This design was run with a modified .lib file in place of the original IHP SG13G2 PDK's. Gate delays, capacitances and power were changed (see the excerpt below), so these are not the results of the original IHP SG13G2. The PDK's .lef, .gds and wire RC files are unchanged.

**src/rtl/register_dump_reader.sv**
```systemverilog
// rtl/register_dump_reader.sv - walks an inclusive register range and streams {index, data} words
// Every fetched word is held in output registers until the consumer accepts it.

module register_dump_reader #(
   parameter int DATA_WIDTH = 32,
   parameter int ADDR_WIDTH = 5
) (
   input  logic                  clock,
   input  logic                  clear,
   input  logic                  start,
   input  logic [ADDR_WIDTH-1:0] first_reg,
   input  logic [ADDR_WIDTH-1:0] last_reg,
   output logic [ADDR_WIDTH-1:0] rd_addr,
   input  logic [DATA_WIDTH-1:0] rd_data,
   output logic                  out_valid,
   input  logic                  out_ready,
   output logic [DATA_WIDTH-1:0] out_data,
   output logic [ADDR_WIDTH-1:0] out_index,
   output logic                  busy,
   output logic                  done
);

   typedef enum logic [1:0] {
      IDLE  = 2'd0,
      FETCH = 2'd1,
      SEND  = 2'd2,
      DONE  = 2'd3
   } state_t;

   state_t                state, state_nxt;
   logic [ADDR_WIDTH-1:0] cur, cur_nxt;
   logic [ADDR_WIDTH-1:0] lst, lst_nxt;
   logic                  valid_nxt;
   logic [DATA_WIDTH-1:0] data_nxt;
   logic [ADDR_WIDTH-1:0] index_nxt;

   always_ff @(posedge clock or posedge clear) begin
      if (clear) begin
         state     <= IDLE;
         cur       <= '0;
         lst       <= '0;
         out_valid <= 1'b0;
         out_data  <= '0;
         out_index <= '0;
         busy      <= 1'b0;
         done      <= 1'b0;
      end else begin
         state     <= state_nxt;
         cur       <= cur_nxt;
         lst       <= lst_nxt;
         out_valid <= valid_nxt;
         out_data  <= data_nxt;
         out_index <= index_nxt;
         busy      <= (state_nxt != IDLE);
         done      <= (state_nxt == DONE);
      end
   end

   always_comb begin
      state_nxt = state;
      cur_nxt   = cur;
      lst_nxt   = lst;
      valid_nxt = out_valid;
      data_nxt  = out_data;
      index_nxt = out_index;
      rd_addr   = '0;
      case (state)
         IDLE: begin
            // An empty range still reports completion so the requester is never left waiting.
            if (start) begin
               if (first_reg <= last_reg) begin
                  cur_nxt   = first_reg;
                  lst_nxt   = last_reg;
                  state_nxt = FETCH;
               end else begin
                  state_nxt = DONE;
               end
            end
         end
         FETCH: begin
            rd_addr   = cur;
            data_nxt  = rd_data;
            index_nxt = cur;
            valid_nxt = 1'b1;
            state_nxt = SEND;
         end
         SEND: begin
            // Compare before incrementing so a range ending at the top index never wraps.
            if (out_valid && out_ready) begin
               valid_nxt = 1'b0;
               if (cur == lst) begin
                  state_nxt = DONE;
               end else begin
                  cur_nxt   = cur + 1'b1;
                  state_nxt = FETCH;
               end
            end
         end
         DONE: begin
            state_nxt = IDLE;
         end
         default: begin
            state_nxt = IDLE;
         end
      endcase
   end

endmodule

```
**config.mk**
```make
export PLATFORM = ihp-sg13g2
export DESIGN_NAME = register_dump_reader
export DESIGN_NICKNAME = d
export VERILOG_FILES = /design/src/rtl/register_dump_reader.sv
export SDC_FILE = /design/constraint.sdc
export NUM_CORES = 1
export LEC_CHECK = 0
export ABC_CLOCK_PERIOD_IN_PS = 800
export BUFFER_PORTS_ARGS = -buffer_cell sg13g2_buf_4
export CAP_MARGIN = 20
export CELL_PAD_IN_SITES_DETAIL_PLACEMENT = 0
export CELL_PAD_IN_SITES_GLOBAL_PLACEMENT = 2
export CORE_ASPECT_RATIO = 2
export CORE_MARGIN = 20
export CORE_UTILIZATION = 30
export DETAILED_ROUTE_END_ITERATION = 16
export GPL_ROUTABILITY_DRIVEN = 0
export GPL_TIMING_DRIVEN = 0
export LIB_FILES = /design/modified/sg13g2_stdcell_typ_1p20V_25C.lib
export PLACE_DENSITY_LB_ADDON = 0.08
export SLEW_MARGIN = 25
export SYNTH_ARGS = -nofsm -noshare
export SYNTH_HDL_FRONTEND = slang
export SYNTH_SLANG_ARGS = --single-unit
```
**constraint.sdc**
```tcl
create_clock -name clock -period 0.8 [get_ports clock]
set_input_delay 0 -clock clock [delete_from_list [all_inputs] [get_ports clock]]
set_output_delay 0 -clock clock [all_outputs]
set_load 0.01 [all_outputs]
```
**ihp-sg13g2_excerpts/config.mk**
```make
# Excerpt of ihp-sg13g2/config.mk
# The design's config.mk overrides what is set with ?=.
export DONT_USE_CELLS += \
sg13g2_lgcp_1 \
sg13g2_sighold \
sg13g2_slgcp_1 \
sg13g2_dfrbp_2
export IO_PLACER_V ?= Metal2
export IO_PLACER_H ?= Metal3
export CORE_MARGIN ?= 17.5
export PLACE_DENSITY ?= 0.65
export MIN_ROUTING_LAYER    ?= Metal2
export MAX_ROUTING_LAYER    ?= Metal5
```
**ihp-sg13g2_excerpts/tech.lef**
```lef
# Excerpt of ihp-sg13g2/lef/sg13g2_tech.lef
LAYER Metal1
  TYPE ROUTING ;
  DIRECTION HORIZONTAL ;
  PITCH 0.42 ;
  WIDTH 0.16 ;
END Metal1
LAYER Metal2
  TYPE ROUTING ;
  DIRECTION VERTICAL ;
  PITCH 0.48 ;
  WIDTH 0.20 ;
END Metal2
LAYER Metal3
  TYPE ROUTING ;
  DIRECTION HORIZONTAL ;
  PITCH 0.42 ;
  WIDTH 0.20 ;
END Metal3
LAYER Metal4
  TYPE ROUTING ;
  DIRECTION VERTICAL ;
  PITCH 0.48 ;
  WIDTH 0.20 ;
END Metal4
LAYER Metal5
  TYPE ROUTING ;
  DIRECTION HORIZONTAL ;
  PITCH 0.42 ;
  WIDTH 0.20 ;
END Metal5
# Excerpt of ihp-sg13g2/lef/sg13g2_stdcell.lef
SITE CoreSite
  CLASS CORE ;
  SIZE 0.48 BY 3.78 ;
END CoreSite
```
**ihp-sg13g2_excerpts/setRC.tcl**
```tcl
# Excerpt of ihp-sg13g2/setRC.tcl
# kohm/um and pF/um, for estimates until the routed wires are extracted.
set_layer_rc -layer Metal2 -resistance 2.53519E-03 -capacitance 1.69121E-04
set_layer_rc -layer Metal3 -resistance 1.54329E-03 -capacitance 1.82832E-04
set_layer_rc -layer Metal4 -resistance 6.31424E-04 -capacitance 1.66454E-04
set_layer_rc -layer Metal5 -resistance 6.84051E-04 -capacitance 8.57431E-05
set_wire_rc -signal -resistance 2.07259E-03 -capacitance 1.73072E-04
set_wire_rc -clock -resistance 2.48603E-03 -capacitance 1.44812E-04
```
**ihp-sg13g2_excerpts/modified/cells.lib**
```liberty
/* modified .lib (not the original values) */
/* Excerpt of the modified library that the flow read. Cells: for some kinds of gate, the type with
   the most instances after synthesis of run 1. Some cells of the worst setup path after layout of
   run 1 are included. Some of that path's arcs have their delay table, with only the index points
   near the path's slews and loads. Of an arc's conditions, only those that set its delay on the
   path are kept. The other tables are samples, cut to their first index points. Other cells,
   attributes and tables are omitted. */
/* /design/modified/sg13g2_stdcell_typ_1p20V_25C.lib (modified) */
library (sg13g2_stdcell_typ_1p20V_25C) {
  delay_model : table_lookup;
  capacitive_load_unit (1,pf);
  leakage_power_unit : "1pW";
  time_unit : "1ns";
  voltage_unit : "1V";
  nom_voltage : 1.2;
  power_lut_template (POWER_7x7ds1) {
    variable_1 : input_transition_time;
    variable_2 : total_output_net_capacitance;
  }
  lu_table_template (TIMING_DELAY_7x7ds1) {
    variable_1 : input_net_transition;
    variable_2 : total_output_net_capacitance;
  }
  power_lut_template (passive_POWER_7x1ds1) {
    variable_1 : input_transition_time;
  }
  cell (sg13g2_a21oi_1) {
    area : 9.072;
    cell_leakage_power : 179.729;
    pin (Y) {
      direction : "output";
      function : "!((A1*A2)+B1)";
    }
    pin (A1) {
      direction : "input";
      capacitance : 0.00331531;
      rise_capacitance : 0.00328451;
      fall_capacitance : 0.00334611;
    }
    pin (A2) {
      direction : "input";
      capacitance : 0.00335444;
      rise_capacitance : 0.0034054;
      fall_capacitance : 0.00330348;
    }
    pin (B1) {
      direction : "input";
      capacitance : 0.00316612;
      rise_capacitance : 0.00324368;
      fall_capacitance : 0.00308857;
    }
  }
  cell (sg13g2_a221oi_1) {
    area : 14.5152;
    pin (Y) {
      direction : "output";
      function : "!((A1*A2)+(B1*B2)+C1)";
      timing () {
        related_pin : "B2";
        timing_sense : negative_unate;
        timing_type : combinational;
        when : "(A1 * !A2 * B1 * !C1)";
        cell_rise (TIMING_DELAY_7x7ds1) {
          index_1 ("0.0186, 0.0966");
          index_2 ("0.001, 0.0234, 0.039");
          values ( \
            "0.065475, 0.187209, 0.270933", \
            "0.0831229, 0.20593, 0.289857" \
          );
        }
      }
    }
    pin (A1) {
      direction : "input";
      capacitance : 0.00326321;
      rise_capacitance : 0.00323537;
      fall_capacitance : 0.00329104;
    }
    pin (A2) {
      direction : "input";
      capacitance : 0.00330272;
      rise_capacitance : 0.00335584;
      fall_capacitance : 0.00324961;
    }
    pin (B1) {
      direction : "input";
      capacitance : 0.00321698;
      rise_capacitance : 0.00320783;
      fall_capacitance : 0.00322614;
    }
    pin (B2) {
      direction : "input";
      capacitance : 0.00332265;
      rise_capacitance : 0.00339378;
      fall_capacitance : 0.00325153;
    }
    pin (C1) {
      direction : "input";
      capacitance : 0.00314149;
      rise_capacitance : 0.00322671;
      fall_capacitance : 0.00305627;
    }
  }
  cell (sg13g2_and2_1) {
    area : 9.072;
    cell_leakage_power : 125.225;
    pin (X) {
      direction : "output";
      function : "(A*B)";
      timing () {
        related_pin : "B";
        timing_sense : positive_unate;
        timing_type : combinational;
        cell_fall (TIMING_DELAY_7x7ds1) {
          index_1 ("0.0186, 0.0966");
          index_2 ("0.001, 0.0234");
          values ( \
            "0.0350235, 0.06724", \
            "0.0554986, 0.0883597" \
          );
        }
      }
    }
    pin (A) {
      direction : "input";
      capacitance : 0.0030765;
      rise_capacitance : 0.00307869;
      fall_capacitance : 0.0030743;
    }
    pin (B) {
      direction : "input";
      capacitance : 0.00306871;
      rise_capacitance : 0.00313329;
      fall_capacitance : 0.00300412;
    }
  }
  cell (sg13g2_buf_2) {
    area : 9.072;
    cell_leakage_power : 355.828;
    pin (X) {
      direction : "output";
      function : "A";
    }
    pin (A) {
      direction : "input";
      capacitance : 0.00220018;
      rise_capacitance : 0.00223692;
      fall_capacitance : 0.00216344;
    }
  }
  cell (sg13g2_buf_4) {
    area : 14.5152;
    pin (X) {
      direction : "output";
      function : "A";
      timing () {
        related_pin : "A";
        timing_sense : positive_unate;
        timing_type : combinational;
        cell_fall (TIMING_DELAY_7x7ds1) {
          index_1 ("0.0186, 0.0966, 0.174");
          index_2 ("0.001, 0.0936");
          values ( \
            "0.0418379, 0.0848528", \
            "0.0668962, 0.110587", \
            "0.0834317, 0.12852" \
          );
        }
      }
    }
    pin (A) {
      direction : "input";
      capacitance : 0.00310981;
      rise_capacitance : 0.00324173;
      fall_capacitance : 0.00297789;
    }
  }
  cell (sg13g2_dfrbpq_1) {
    area : 48.9888;
    cell_leakage_power : 515.621;
    pin (Q) {
      direction : "output";
      function : "IQ";
    }
    pin (CLK) {
      direction : "input";
      capacitance : 0.00232653;
      rise_capacitance : 0.00249425;
      fall_capacitance : 0.00213085;
      internal_power () {
        rise_power (passive_POWER_7x1ds1) {
          index_1 ("0.0186, 0.0966, 0.174");
          values ( \
            "0.0163493, 0.0157775, 0.0158166" \
          );
        }
      }
    }
    pin (D) {
      direction : "input";
      capacitance : 0.00119248;
      rise_capacitance : 0.00118401;
      fall_capacitance : 0.00120096;
    }
    pin (RESET_B) {
      direction : "input";
      capacitance : 0.00427279;
      rise_capacitance : 0.00428114;
      fall_capacitance : 0.00426584;
    }
    ff (IQ,IQN) {
      clear : "RESET_B'";
      clocked_on : "CLK";
      next_state : "D";
    }
  }
  cell (sg13g2_dfrbpq_2) {
    area : 50.8032;
    pin (Q) {
      direction : "output";
      function : "IQ";
      timing () {
        related_pin : "CLK";
        timing_sense : non_unate;
        timing_type : rising_edge;
        cell_rise (TIMING_DELAY_7x7ds1) {
          index_1 ("0.0186, 0.0966");
          index_2 ("0.001, 0.0468");
          values ( \
            "0.12226, 0.174649", \
            "0.14967, 0.202053" \
          );
        }
      }
    }
    pin (CLK) {
      direction : "input";
      capacitance : 0.00233441;
      rise_capacitance : 0.00250242;
      fall_capacitance : 0.0021384;
    }
    pin (D) {
      direction : "input";
      capacitance : 0.00119556;
      rise_capacitance : 0.0011872;
      fall_capacitance : 0.00120392;
    }
    pin (RESET_B) {
      direction : "input";
      capacitance : 0.0043098;
      rise_capacitance : 0.00431851;
      fall_capacitance : 0.00430256;
    }
    ff (IQ,IQN) {
      clear : "RESET_B'";
      clocked_on : "CLK";
      next_state : "D";
    }
  }
  cell (sg13g2_inv_1) {
    area : 5.4432;
    cell_leakage_power : 69.9336;
    pin (Y) {
      direction : "output";
      function : "!(A)";
      timing () {
        related_pin : "A";
        timing_sense : negative_unate;
        timing_type : combinational;
        cell_rise (TIMING_DELAY_7x7ds1) {
          index_1 ("0.0186, 0.0966");
          index_2 ("0.001, 0.0234");
          values ( \
            "0.0168631, 0.0696155", \
            "0.0326634, 0.104451" \
          );
        }
      }
    }
    pin (A) {
      direction : "input";
      capacitance : 0.0031542;
      rise_capacitance : 0.00321112;
      fall_capacitance : 0.00309728;
    }
  }
  cell (sg13g2_mux2_1) {
    area : 18.144;
    cell_leakage_power : 399.069;
    pin (X) {
      direction : "output";
      function : "(!S*A0)+(S*A1)";
      timing () {
        related_pin : "A0";
        timing_sense : positive_unate;
        timing_type : combinational;
        cell_rise (TIMING_DELAY_7x7ds1) {
          index_1 ("0.0186, 0.0966");
          index_2 ("0.001, 0.0234, 0.039");
          values ( \
            "0.0800954, 0.151691, 0.196694", \
            "0.1161, 0.188033, 0.233133" \
          );
        }
      }
      internal_power () {
        related_pin : "S";
        rise_power (POWER_7x7ds1) {
          index_1 ("0.0186, 0.0966, 0.174");
          index_2 ("0.001, 0.0234, 0.039");
          values ( \
            "0.00789679, 0.00822791, 0.00825184", \
            "0.00781732, 0.00813166, 0.00818246", \
            "0.00779018, 0.00804292, 0.00809651" \
          );
        }
      }
    }
    pin (A0) {
      direction : "input";
      capacitance : 0.00228005;
      rise_capacitance : 0.00231487;
      fall_capacitance : 0.00224523;
    }
    pin (A1) {
      direction : "input";
      capacitance : 0.00236538;
      rise_capacitance : 0.00240006;
      fall_capacitance : 0.0023307;
    }
    pin (S) {
      direction : "input";
      capacitance : 0.00414125;
      rise_capacitance : 0.0041792;
      fall_capacitance : 0.0041033;
    }
  }
  cell (sg13g2_nand2b_1) {
    area : 9.072;
    cell_leakage_power : 189.068;
    pin (Y) {
      direction : "output";
      function : "!(!A_N*B)";
      timing () {
        related_pin : "A_N";
        timing_sense : positive_unate;
        timing_type : combinational;
        cell_fall (TIMING_DELAY_7x7ds1) {
          index_1 ("0.0186, 0.0966, 0.174");
          index_2 ("0.001, 0.0234, 0.039");
          values ( \
            "0.0639033, 0.16186, 0.22722", \
            "0.0967553, 0.195317, 0.260834", \
            "0.117137, 0.216001, 0.281521" \
          );
        }
      }
    }
    pin (A_N) {
      direction : "input";
      capacitance : 0.00230945;
      rise_capacitance : 0.00234026;
      fall_capacitance : 0.00227863;
    }
    pin (B) {
      direction : "input";
      capacitance : 0.00311613;
      rise_capacitance : 0.00323802;
      fall_capacitance : 0.00299425;
    }
  }
  cell (sg13g2_nor2_1) {
    area : 7.2576;
    cell_leakage_power : 139.311;
    pin (Y) {
      direction : "output";
      function : "!(A+B)";
    }
    pin (A) {
      direction : "input";
      capacitance : 0.00364882;
      rise_capacitance : 0.00361462;
      fall_capacitance : 0.00368302;
    }
    pin (B) {
      direction : "input";
      capacitance : 0.00350287;
      rise_capacitance : 0.00359132;
      fall_capacitance : 0.00341441;
    }
  }
  cell (sg13g2_nor4_2) {
    area : 21.7728;
    pin (Y) {
      direction : "output";
      function : "!(A+B+C+D)";
      timing () {
        related_pin : "C";
        timing_sense : negative_unate;
        timing_type : combinational;
        cell_fall (TIMING_DELAY_7x7ds1) {
          index_1 ("0.0186, 0.0966, 0.174");
          index_2 ("0.001, 0.0468");
          values ( \
            "0.0173553, 0.0506114", \
            "0.0355312, 0.0802784", \
            "0.0456963, 0.103154" \
          );
        }
      }
    }
    pin (A) {
      direction : "input";
      capacitance : 0.00691066;
      rise_capacitance : 0.00683082;
      fall_capacitance : 0.00699048;
    }
    pin (B) {
      direction : "input";
      capacitance : 0.00686059;
      rise_capacitance : 0.00683977;
      fall_capacitance : 0.0068814;
    }
    pin (C) {
      direction : "input";
      capacitance : 0.00680647;
      rise_capacitance : 0.00684018;
      fall_capacitance : 0.00677276;
    }
    pin (D) {
      direction : "input";
      capacitance : 0.00664076;
      rise_capacitance : 0.00686242;
      fall_capacitance : 0.00641911;
    }
  }
  cell (sg13g2_o21ai_1) {
    area : 9.072;
    cell_leakage_power : 146.902;
    pin (Y) {
      direction : "output";
      function : "!((A1+A2)*B1)";
      timing () {
        related_pin : "B1";
        timing_sense : negative_unate;
        timing_type : combinational;
        when : "(!A1 * A2)";
        cell_fall (TIMING_DELAY_7x7ds1) {
          index_1 ("0.0186, 0.0966");
          index_2 ("0.001, 0.0234, 0.039");
          values ( \
            "0.0198461, 0.0815237, 0.123295", \
            "0.0333572, 0.107188, 0.149588" \
          );
        }
      }
      internal_power () {
        related_pin : "B1";
        rise_power (POWER_7x7ds1) {
          index_1 ("0.0186, 0.0966, 0.174");
          index_2 ("0.001, 0.0234");
          values ( \
            "0.00177792, 0.00231708", \
            "0.00161691, 0.00206929", \
            "0.00177258, 0.00191743" \
          );
        }
      }
    }
    pin (A1) {
      direction : "input";
      capacitance : 0.00364127;
      rise_capacitance : 0.00374131;
      fall_capacitance : 0.00354123;
    }
    pin (A2) {
      direction : "input";
      capacitance : 0.00360785;
      rise_capacitance : 0.00380974;
      fall_capacitance : 0.00340595;
    }
    pin (B1) {
      direction : "input";
      capacitance : 0.0034664;
      rise_capacitance : 0.00356359;
      fall_capacitance : 0.00336921;
    }
  }
  cell (sg13g2_or2_1) {
    area : 9.072;
    cell_leakage_power : 162.002;
    pin (X) {
      direction : "output";
      function : "(A+B)";
      timing () {
        related_pin : "A";
        timing_sense : positive_unate;
        timing_type : combinational;
        cell_rise (TIMING_DELAY_7x7ds1) {
          index_1 ("0.0186, 0.0966");
          index_2 ("0.001, 0.0234, 0.039");
          values ( \
            "0.05073, 0.110107, 0.149197", \
            "0.0841774, 0.144025, 0.183163" \
          );
        }
      }
    }
    pin (A) {
      direction : "input";
      capacitance : 0.00251812;
      rise_capacitance : 0.00250849;
      fall_capacitance : 0.00252775;
    }
    pin (B) {
      direction : "input";
      capacitance : 0.00234306;
      rise_capacitance : 0.00239594;
      fall_capacitance : 0.00229018;
    }
  }
  cell (sg13g2_xor2_1) {
    area : 14.5152;
    cell_leakage_power : 186.665;
    pin (X) {
      direction : "output";
      function : "(A^B)";
      timing () {
        related_pin : "A";
        timing_sense : positive_unate;
        timing_type : combinational;
        when : "!B";
        cell_rise (TIMING_DELAY_7x7ds1) {
          index_1 ("0.0186, 0.0966");
          index_2 ("0.001, 0.0234, 0.039");
          values ( \
            "0.0775822, 0.222091, 0.319778", \
            "0.117398, 0.261175, 0.359104" \
          );
        }
      }
    }
    pin (A) {
      direction : "input";
      capacitance : 0.00465367;
      rise_capacitance : 0.00470906;
      fall_capacitance : 0.00459827;
    }
    pin (B) {
      direction : "input";
      capacitance : 0.00415984;
      rise_capacitance : 0.00422558;
      fall_capacitance : 0.0040941;
    }
  }
}
```
The following results are with the modified .lib, not the original.
; Word level (Yosys, flattened, before mapping)
; Cells that the tools add are included.
[totals]
reg_bits = 52
word_cells = 40
[classes]
add_sub_neg = 1
muxes = 13
n_reduce_logical = 8
n_eq_ne = 9
n_lt_le_gt_ge = 1
[ops]
columns = op, count
row1 = $mux 5, 5
row2 = $pmux 5 s2, 1
row3 = $mux 2, 4
row4 = $ne 2x2->1 const B, 4
row5 = $pmux 2 s4, 1
row6 = $eq 2x2->1 const B, 3
row7 = $reduce_bool 2->1, 3
row8 = $add 5x1->5 const B, 1
row9 = $eq 5x5->1, 1
row10 = $le 5x5->1, 1
row11 = $reduce_and 5->1, 1
row12 = $reduce_and 3->1, 1
row13 = $eq 2x1->1 const B, 1
row14 = $logic_not 2->1, 1
row15 = $pmux 1 s2, 1
row16 = $reduce_and 2->1, 1
row17 = $logic_and 1x1->1, 1
row18 = $mux 1, 1

; Longest topological paths before layout
; Gate-level depths: netlist of run 1.
[depth]
ltp_word = 5
depth_mapped = 9
mapped_depth_nobuf = 6

; Worst setup path before layout of run 1
; Ideal clock, no wire load.
[synth_path]
path_kind = register to register
from = reg cur[3]
to = reg cur[2]
synth_period_minus_slack_ns = 0.730
setup_ns = 0.082
path_stages_with_launch = 9
arrival_time_ns = 0.647
setup_slack_ns = 0.070
path_buffers = 2
cell_sequence = dfrbpq_1 -> buf_2 -> xor2_1 -> nor4_2 -> a221oi_1 -> o21ai_1 -> buf_4 -> nand2b_1 -> and2_1
[synth_between]
elab_chain_cells = 3
[synth_rtl]
columns = item, line
row1 = start: declaration, 31  ; logic [ADDR_WIDTH-1:0] cur, cur_nxt;
row2 = start signal: assignment, 49  ; cur <= cur_nxt;
row3 = $eq 5x5->1, 91  ; if (cur == lst) begin
row4 = $ne 2x2->1 (no source line), --
row5 = $reduce_and 5->1 (no source line), --
; No other way between the ends.
; A chain may end at the register's enable or synchronous reset.

; Worst setup path in the final report of run 1
[layout_path]
from = reg cur[0]
to = reg cur[2]
[layout_between]
elab_chain_cells = 4
[layout_rtl]
columns = item, line
row1 = $add 5x1->5, 94  ; cur_nxt = cur + 1'b1;
row2 = $mux 5, 91
row3 = $mux 5, 89  ; if (out_valid && out_ready) begin
row4 = $pmux 5 s2, 67  ; case (state)
; Parallel ways exist; a longest one is shown, timed or not. The select of a mux whose other input is x is not followed.

; The excerpt's cells in the synthesized netlist of run 1
[synth_cells_by_type]
columns = cell_type, count, total_area_um2
row1 = dfrbpq_1, 52, 2547.4
row2 = mux2_1, 42, 762.0
row3 = o21ai_1, 14, 127.0
row4 = a21oi_1, 10, 90.7
row5 = and2_1, 8, 72.6
row6 = buf_2, 7, 63.5
row7 = nor2_1, 6, 43.5
row8 = inv_1, 6, 32.7
row9 = xor2_1, 5, 72.6
row10 = nand2b_1, 5, 45.4
row11 = a221oi_1, 3, 43.5
row12 = buf_4, 2, 29.0
row13 = nor4_2, 1, 21.8
row14 = or2_1, 1, 9.1
row15 = other types (13), 21, 205.0
row16 = total, 183, 4165.9

; Worst setup path after layout of run 1, arc by arc
; Loads are pin plus wire capacitance. Wire resistance can move a delay away from a plain table lookup.
[layout_path_start]
path_kind = register to register
launch_clock_arrival_ns = 0.1076
[layout_arcs]
columns = cell_type, pins, edges, input_wire_delay_ns, input_slew_ns, fanout, load_pF, cell_delay_ns
row1 = dfrbpq_2, CLK -> Q, rise -> rise, 0.0000, 0.0197, 2, 0.0110, 0.1341
row2 = xor2_1, A -> X, rise -> rise, 0.0002, 0.0266, 1, 0.0145, 0.1686
row3 = nor4_2, C -> Y, rise -> fall, 0.0003, 0.1539, 2, 0.0119, 0.0559
row4 = a221oi_1, B2 -> Y, fall -> rise, 0.0002, 0.0354, 1, 0.0051, 0.0918
row5 = o21ai_1, B1 -> Y, rise -> fall, 0.0000, 0.0801, 1, 0.0040, 0.0399
row6 = buf_4, A -> X, fall -> fall, 0.0000, 0.0386, 2, 0.0180, 0.0561
row7 = buf_16, A -> X, fall -> fall, 0.0002, 0.0191, 8, 0.0392, 0.0468
row8 = nand2b_1, A_N -> Y, fall -> fall, 0.0011, 0.0155, 1, 0.0036, 0.0741
row9 = and2_1, B -> X, fall -> fall, 0.0000, 0.0389, 1, 0.0016, 0.0413
[layout_path_end]
arrival_time_ns = 0.8182
required_time_ns = 0.8274
setup_slack_ns = 0.0092

The following results are with the modified .lib, not the original.
==> out/metrics.csv, run 1 <==
metric,value,unit
outcome,completed,
ys flop type,dfrbpq_1,
Fmax,1.26,GHz
initial core utilization,0.309,
Final Hold Viols,0,
R2R Path End,cur[2],
hold depth,3,
reg-to-reg startpoint,cur[0],
"commonest non-fill, non-tap cell in the layout",buf_4,
syn avg cell area,22.8,sq um
reg2reg path depth,8,
register area,2560,sq um
Synth Warn #,1,
data arrival time of the critical path,820,ps
Area Growth Syn to Fin,46.8,%
global-route wire length before repair,14900,um
synthesized area,4170,sq um
core area,13500,sq um
die span in x,123,um
Tapcells,0,
Max IR drop VDD,0.0147,V
Post-Syn Nets,229,
"final std cell area, no fill",6120,sq um
routed wire length,10200,um
die area,25500,sq um
number of nets with antenna violations after routing,0,
total number of vias,1743,
CTS sink cnt,52,
Placed Area,5600,sq um
Lkg Pwr,869,nW
share of layout cells above drive strength 1,0.424,
Worst Path Max Fanout,8,
Root Buffer,buf_8,
gr usage total,0.0577,
"Slowest-stage cell, CP",xor2_1,
most frequent cells in the layout,"95 x buf_4, 47 x dfrbpq_1, 42 x mux2_1",
total CTS buffers,9,
latest clock arrival within the worst-skew pair,110,ps
sequential share of the synthesized area,0.611,
max-fanout violation count,0,
largest net degree at the start of global routing,9,
CP endpoint kind,register,
hold_sp,start,
# IOs,91,
power density cells,2340,nW/um^2
WL/cell,32.1,um
period utilization,0.989,
worst hold path endpoint,busy,
Hold Path Class,input pin to register,
vias in the first global route,1859,
# nets final,360,
"CTS clk-pin slew, worst paths",20,ps
Setup WS pre-CTS,-332,ps
setup TNS,0,ps
CTS H-tree lvls,3,
initial antenna violation count,0,
drt pass-1 iters,4,
vias per std cell,5.52,
R2R setup slack,9,ps
Site Rows,43,
TritonCTS clock tree,done,
ant diodes,0,
fin. max-slew vios,0,
"Worst Setup Slack, final",9.19,ps
post-synthesis cell type count,27,
DP HPWL,8080,um
Tightest Pin Transition,172,ps
crit start category,register,
final setup vio count,0,
MaxCap Viol Count,0,
Slowest Stage Delay on Critical Path,170,ps
RSZ-0062 raised after global routing,yes,
multi-input logic area,1480,sq um
DRT iter0 DRCs,89,
worst-case clock skew,2.39,ps
detailed-route DRC error count,0,
deepest clock path buffer count,2,
# fillers,813,
normalized max-slew margin,0.931,
"Cell Chain, Critical Path",xor2_1 > nor4_2 > a221oi_1 > o21ai_1 > buf_4 > buf_16 > nand2b_1 > and2_1,
Setup CP Type,register to register,
input/output buffers,90,
total power,14.3,mW
final worst path period need,791,ps
Synth Register Bits,52,
CP Data Required Time,830,ps
die height,207,um
Synth Instances,183,
gr ovfl total,0,
[flip-flops by register name, indices dropped and copies added (netlist names)]
name and flops:
lst 5, out_index 5, done 1, out_valid 1, cur 5, state 2, out_data 32, busy 1
[how the worst max path moves through the flow]
stage                  start            to  cells after the start  slack [ps]
floorplan              clear          busy                      1          60
global placement       clear  out_data[24]                      2        -350
detailed placement  state[0]        cur[2]                     12        -330
CTS                   cur[0]        cur[2]                      9         -30
global route          cur[0]        cur[2]                      8         -40
finish                cur[0]        cur[2]                      8           9
[per-layer routing]
metal   track usage  wire (um)  vias up
Metal4            0         91        0
Metal2        0.158       5690      793
Metal1            -          -      941
Metal5            0          0        -
Metal3       0.0830       4380        9
[final cells by class]
class	count	share of cell area
flip-flops and latches	52	0.418
inverters	7	0.00653
multi-input cells	112	0.241
repair buffers	124	0.278
clock buffers	13	0.0406
plain buffers	8	0.0157
[kinds of logic (layout without fill, tap and decap cells)]
family	Yosys count	after routing	share of synthesized area
compound gates	28	28	0.0658
buf+inv	19	152	0.0370
mux	42	42	0.183
simple gates	37	37	0.0854
xor+xnor	5	5	0.0174
flops	52	52	0.611
[cells in the mapped netlist, types with 3 or more instances]
master	n	area share
nand2_1	3	0.0052
o21ai_1	14	0.030
a21oi_1	10	0.022
a221oi_1	3	0.010
nor2b_1	3	0.0065
buf_2	7	0.015
inv_1	6	0.0078
dfrbpq_1	52	0.61
buf_1	3	0.0052
nor2_1	6	0.010
xor2_1	5	0.017
and2_1	8	0.017
nand2b_1	5	0.011
mux2_1	42	0.18
[report_power, final]
| group | internal, mW | switching, mW |
|---|---|---|
| sequential | 7.88 | 0.444 |
| combinational | 2.78 | 1.64 |
| clock | 0.963 | 0.591 |
| total | 11.6 | 2.67 |
[through the flow]
| stage | instances | util | hold WS, ps |
|---|---|---|---|
| finish | 316 | 0.453 | 24.4 |
| global route | 316 | 0.453 | 23.8 |
| CTS | 314 | 0.451 | 17.1 |
| detailed placement | 290 | 0.415 | 100 |
| global placement | 273 | 0.405 | 98.1 |
| floorplan | 183 | - | 45.9 |
[critical path: cells and delay by family, from the launching register on]
| kind | cells | cell delay [ps] |
|---|---|---|
| buffers and inverters | 2 | 110 |
| AO/OA/AOI/OAI | 2 | 130 |
| AND/OR/NAND/NOR | 3 | 170 |
| XOR/XNOR | 1 | 170 |
| flip-flops | 1 | 130 |
[what timing repair did]
item                                    CTS  global route
endpoints found under the setup margin   52            14
setup buffers                            14             5
resized for setup                        29             7
hold buffers                              1             0
pin swaps                                12             9
hold endpoints to repair                  1             0
Note: power is estimated with default switching activity, not from simulation.
==> run 2: changes to the inputs <==
Settings changed: PLACE_DENSITY set to 0.77, PLACE_DENSITY_LB_ADDON 0.08 to not set.
The following results are with the modified .lib, not the original.
==> out/metrics.csv, run 2 (synthesized netlist as in run 1, its figures left out) <==
metric,value,unit
outcome,completed,
deepest clock path buffer count,2,
share of layout cells above drive strength 1,0.421,
detailed-route DRC error count,0,
max-fanout violation count,0,
Setup WS pre-CTS,-296,ps
"Worst Setup Slack, final",7.91,ps
# nets final,360,
Max IR drop VDD,0.0134,V
TritonCTS clock tree,done,
crit start category,register,
drt pass-1 iters,4,
max reg flops,32,
CTS sink cnt,52,
DRT iter0 DRCs,77,
die area,25500,sq um
"Cell Chain, Critical Path",xor2_1 > nor4_2 > a221oi_1 > o21ai_1 > buf_4 > buf_8 > nand2b_1 > and2_1,
CP endpoint kind,register,
number of nets with antenna violations after routing,0,
"CTS clk-pin slew, worst paths",20,ps
MaxCap Viol Count,0,
Metal3 WL post-DR,3770,um
most frequent cells in the layout,"93 x buf_4, 46 x dfrbpq_1, 42 x mux2_1",
power density cells,2330,nW/um^2
wl on Metal2,5840,um
routed wire length,9640,um
ant diodes,0,
Area Growth Syn to Fin,45.1,%
Root Buffer,buf_8,
initial antenna violation count,0,
# IOs,91,
period utilization,0.990,
Hold Path Class,input pin to register,
placed cell count,290,
worst-case clock skew,1.44,ps
latest clock arrival within the worst-skew pair,110,ps
Slowest Stage Delay on Critical Path,140,ps
Critical Path Source,cur[2],
Tightest Pin Transition,161,ps
input/output buffers,90,
largest net degree at the start of global routing,9,
Layout Cells excl Fill,316,
hold_sp,start,
Setup CP Type,register to register,
CP bufs+invs,2,
vias per std cell,5.43,
die span in x,123,um
RSZ-0062 raised after global routing,yes,
data arrival time of the critical path,820,ps
Fmax,1.26,GHz
Worst Path Max Fanout,8,
total number of vias,1715,
WL/cell,30.5,um
die height,207,um
"CP delay by family, top",simple AND/OR/NAND/NOR gates,
fin. max-slew vios,0,
gr ovfl total,0,
core area,13500,sq um
initial core utilization,0.309,
DP HPWL,7780,um
Lkg Pwr,866,nW
vias in the first global route,1812,
Site Rows,43,
normalized max-slew margin,0.936,
global-route wire length before repair,14100,um
CTS H-tree lvls,3,
reg-to-reg startpoint,cur[2],
"commonest non-fill, non-tap cell in the layout",buf_4,
final setup vio count,0,
# fillers,834,
final core occ,0.448,
Final Hold Viols,0,
Metal4 WL,35,um
Largest Register,out_data,
CP Data Required Time,830,ps
"Slowest-stage cell, CP",dfrbpq_2,
gr usage total,0.0536,
final worst path period need,792,ps
total CTS buffers,9,
Tapcells,0,
-- run 2: changes by cell type in the layout (fill, tap and decap cells not counted) --
cell	previous run	this run
buf_16	2	0
buf_2	12	14
buf_4	95	93
buf_1	23	24
buf_8	12	13
dfrbpq_1	47	46
dfrbpq_2	5	6
nand2_1	2	3
nand2_2	2	1
-- run 2: worst reg2reg max path: stages (launching register included) --
cell and delay, ps:
dfrbpq_2 140, xor2_1 130, nor4_2 130, a221oi_1 60, o21ai_1 30, buf_4 70
buf_8 50, nand2b_1 60, and2_1 40
-- run 2: report_power, final --
part | switching (mW) | internal, mW | total [mW]
Clock | 0.581 | 0.963 | 1.54
Sequential | 0.427 | 7.89 | 8.31
Combinational | 1.60 | 2.65 | 4.25
Total | 2.61 | 11.5 | 14.1
-- run 2: cell type report --
class	count	area, sq um	share of cell area
plain buffers	7	74.4	0.0123
clock buffers	13	249	0.0411
inverters	7	39.9	0.00660
multi-input cells	112	1470	0.243
flip-flops and latches	52	2560	0.423
repair buffers	125	1650	0.273
-- run 2: final timing paths --
kind / endpoint / slack (ps) / cells past startpoint
worst min-delay path: busy / 20 / 3
worst max-delay path: cur[2] / 8 / 8
worst max register to register: cur[2] / 8 / 8
worst min register to register: busy / 200 / 1
max in group asynchronous: out_data[25] / 290 / 6
min in group asynchronous: out_data[4] / 110 / 3
-- run 2: routing by layer --
layer / share of wire / vias up / GRT usage
Metal2: 0.61 / 762 / 0.153
Metal1: - / 941 / -
Metal4: 0.0036 / 0 / 0
Metal5: 0 / - / 0
Metal3: 0.39 / 12 / 0.0728
-- run 2: metrics by stage --
| step | instance area, sq um | hold slack (ps) | TNS, ps | total power, mW |
|---|---|---|---|---|
| CTS | 6010 | 17.4 | -13.6 | 14.2 |
| detailed placement | 5600 | 100 | -7630 | 12.3 |
| floorplan | 4170 | 45.9 | 0 | 10.3 |
| global placement | 5470 | 100 | -15480 | 12.1 |
| finish | 6040 | 24.1 | 0 | 14.1 |
| global route | 6040 | 13.6 | -96.8 | 14.7 |
-- run 2: repair_timing --
item	4_1_cts	5_1_grt
setup buffers	11	6
cloned	0	0
endpoints found under the setup margin	50	43
endpoints found under the hold margin	1	0
hold buffers	1	0
gates resized for setup	25	6
pin swaps	7	7
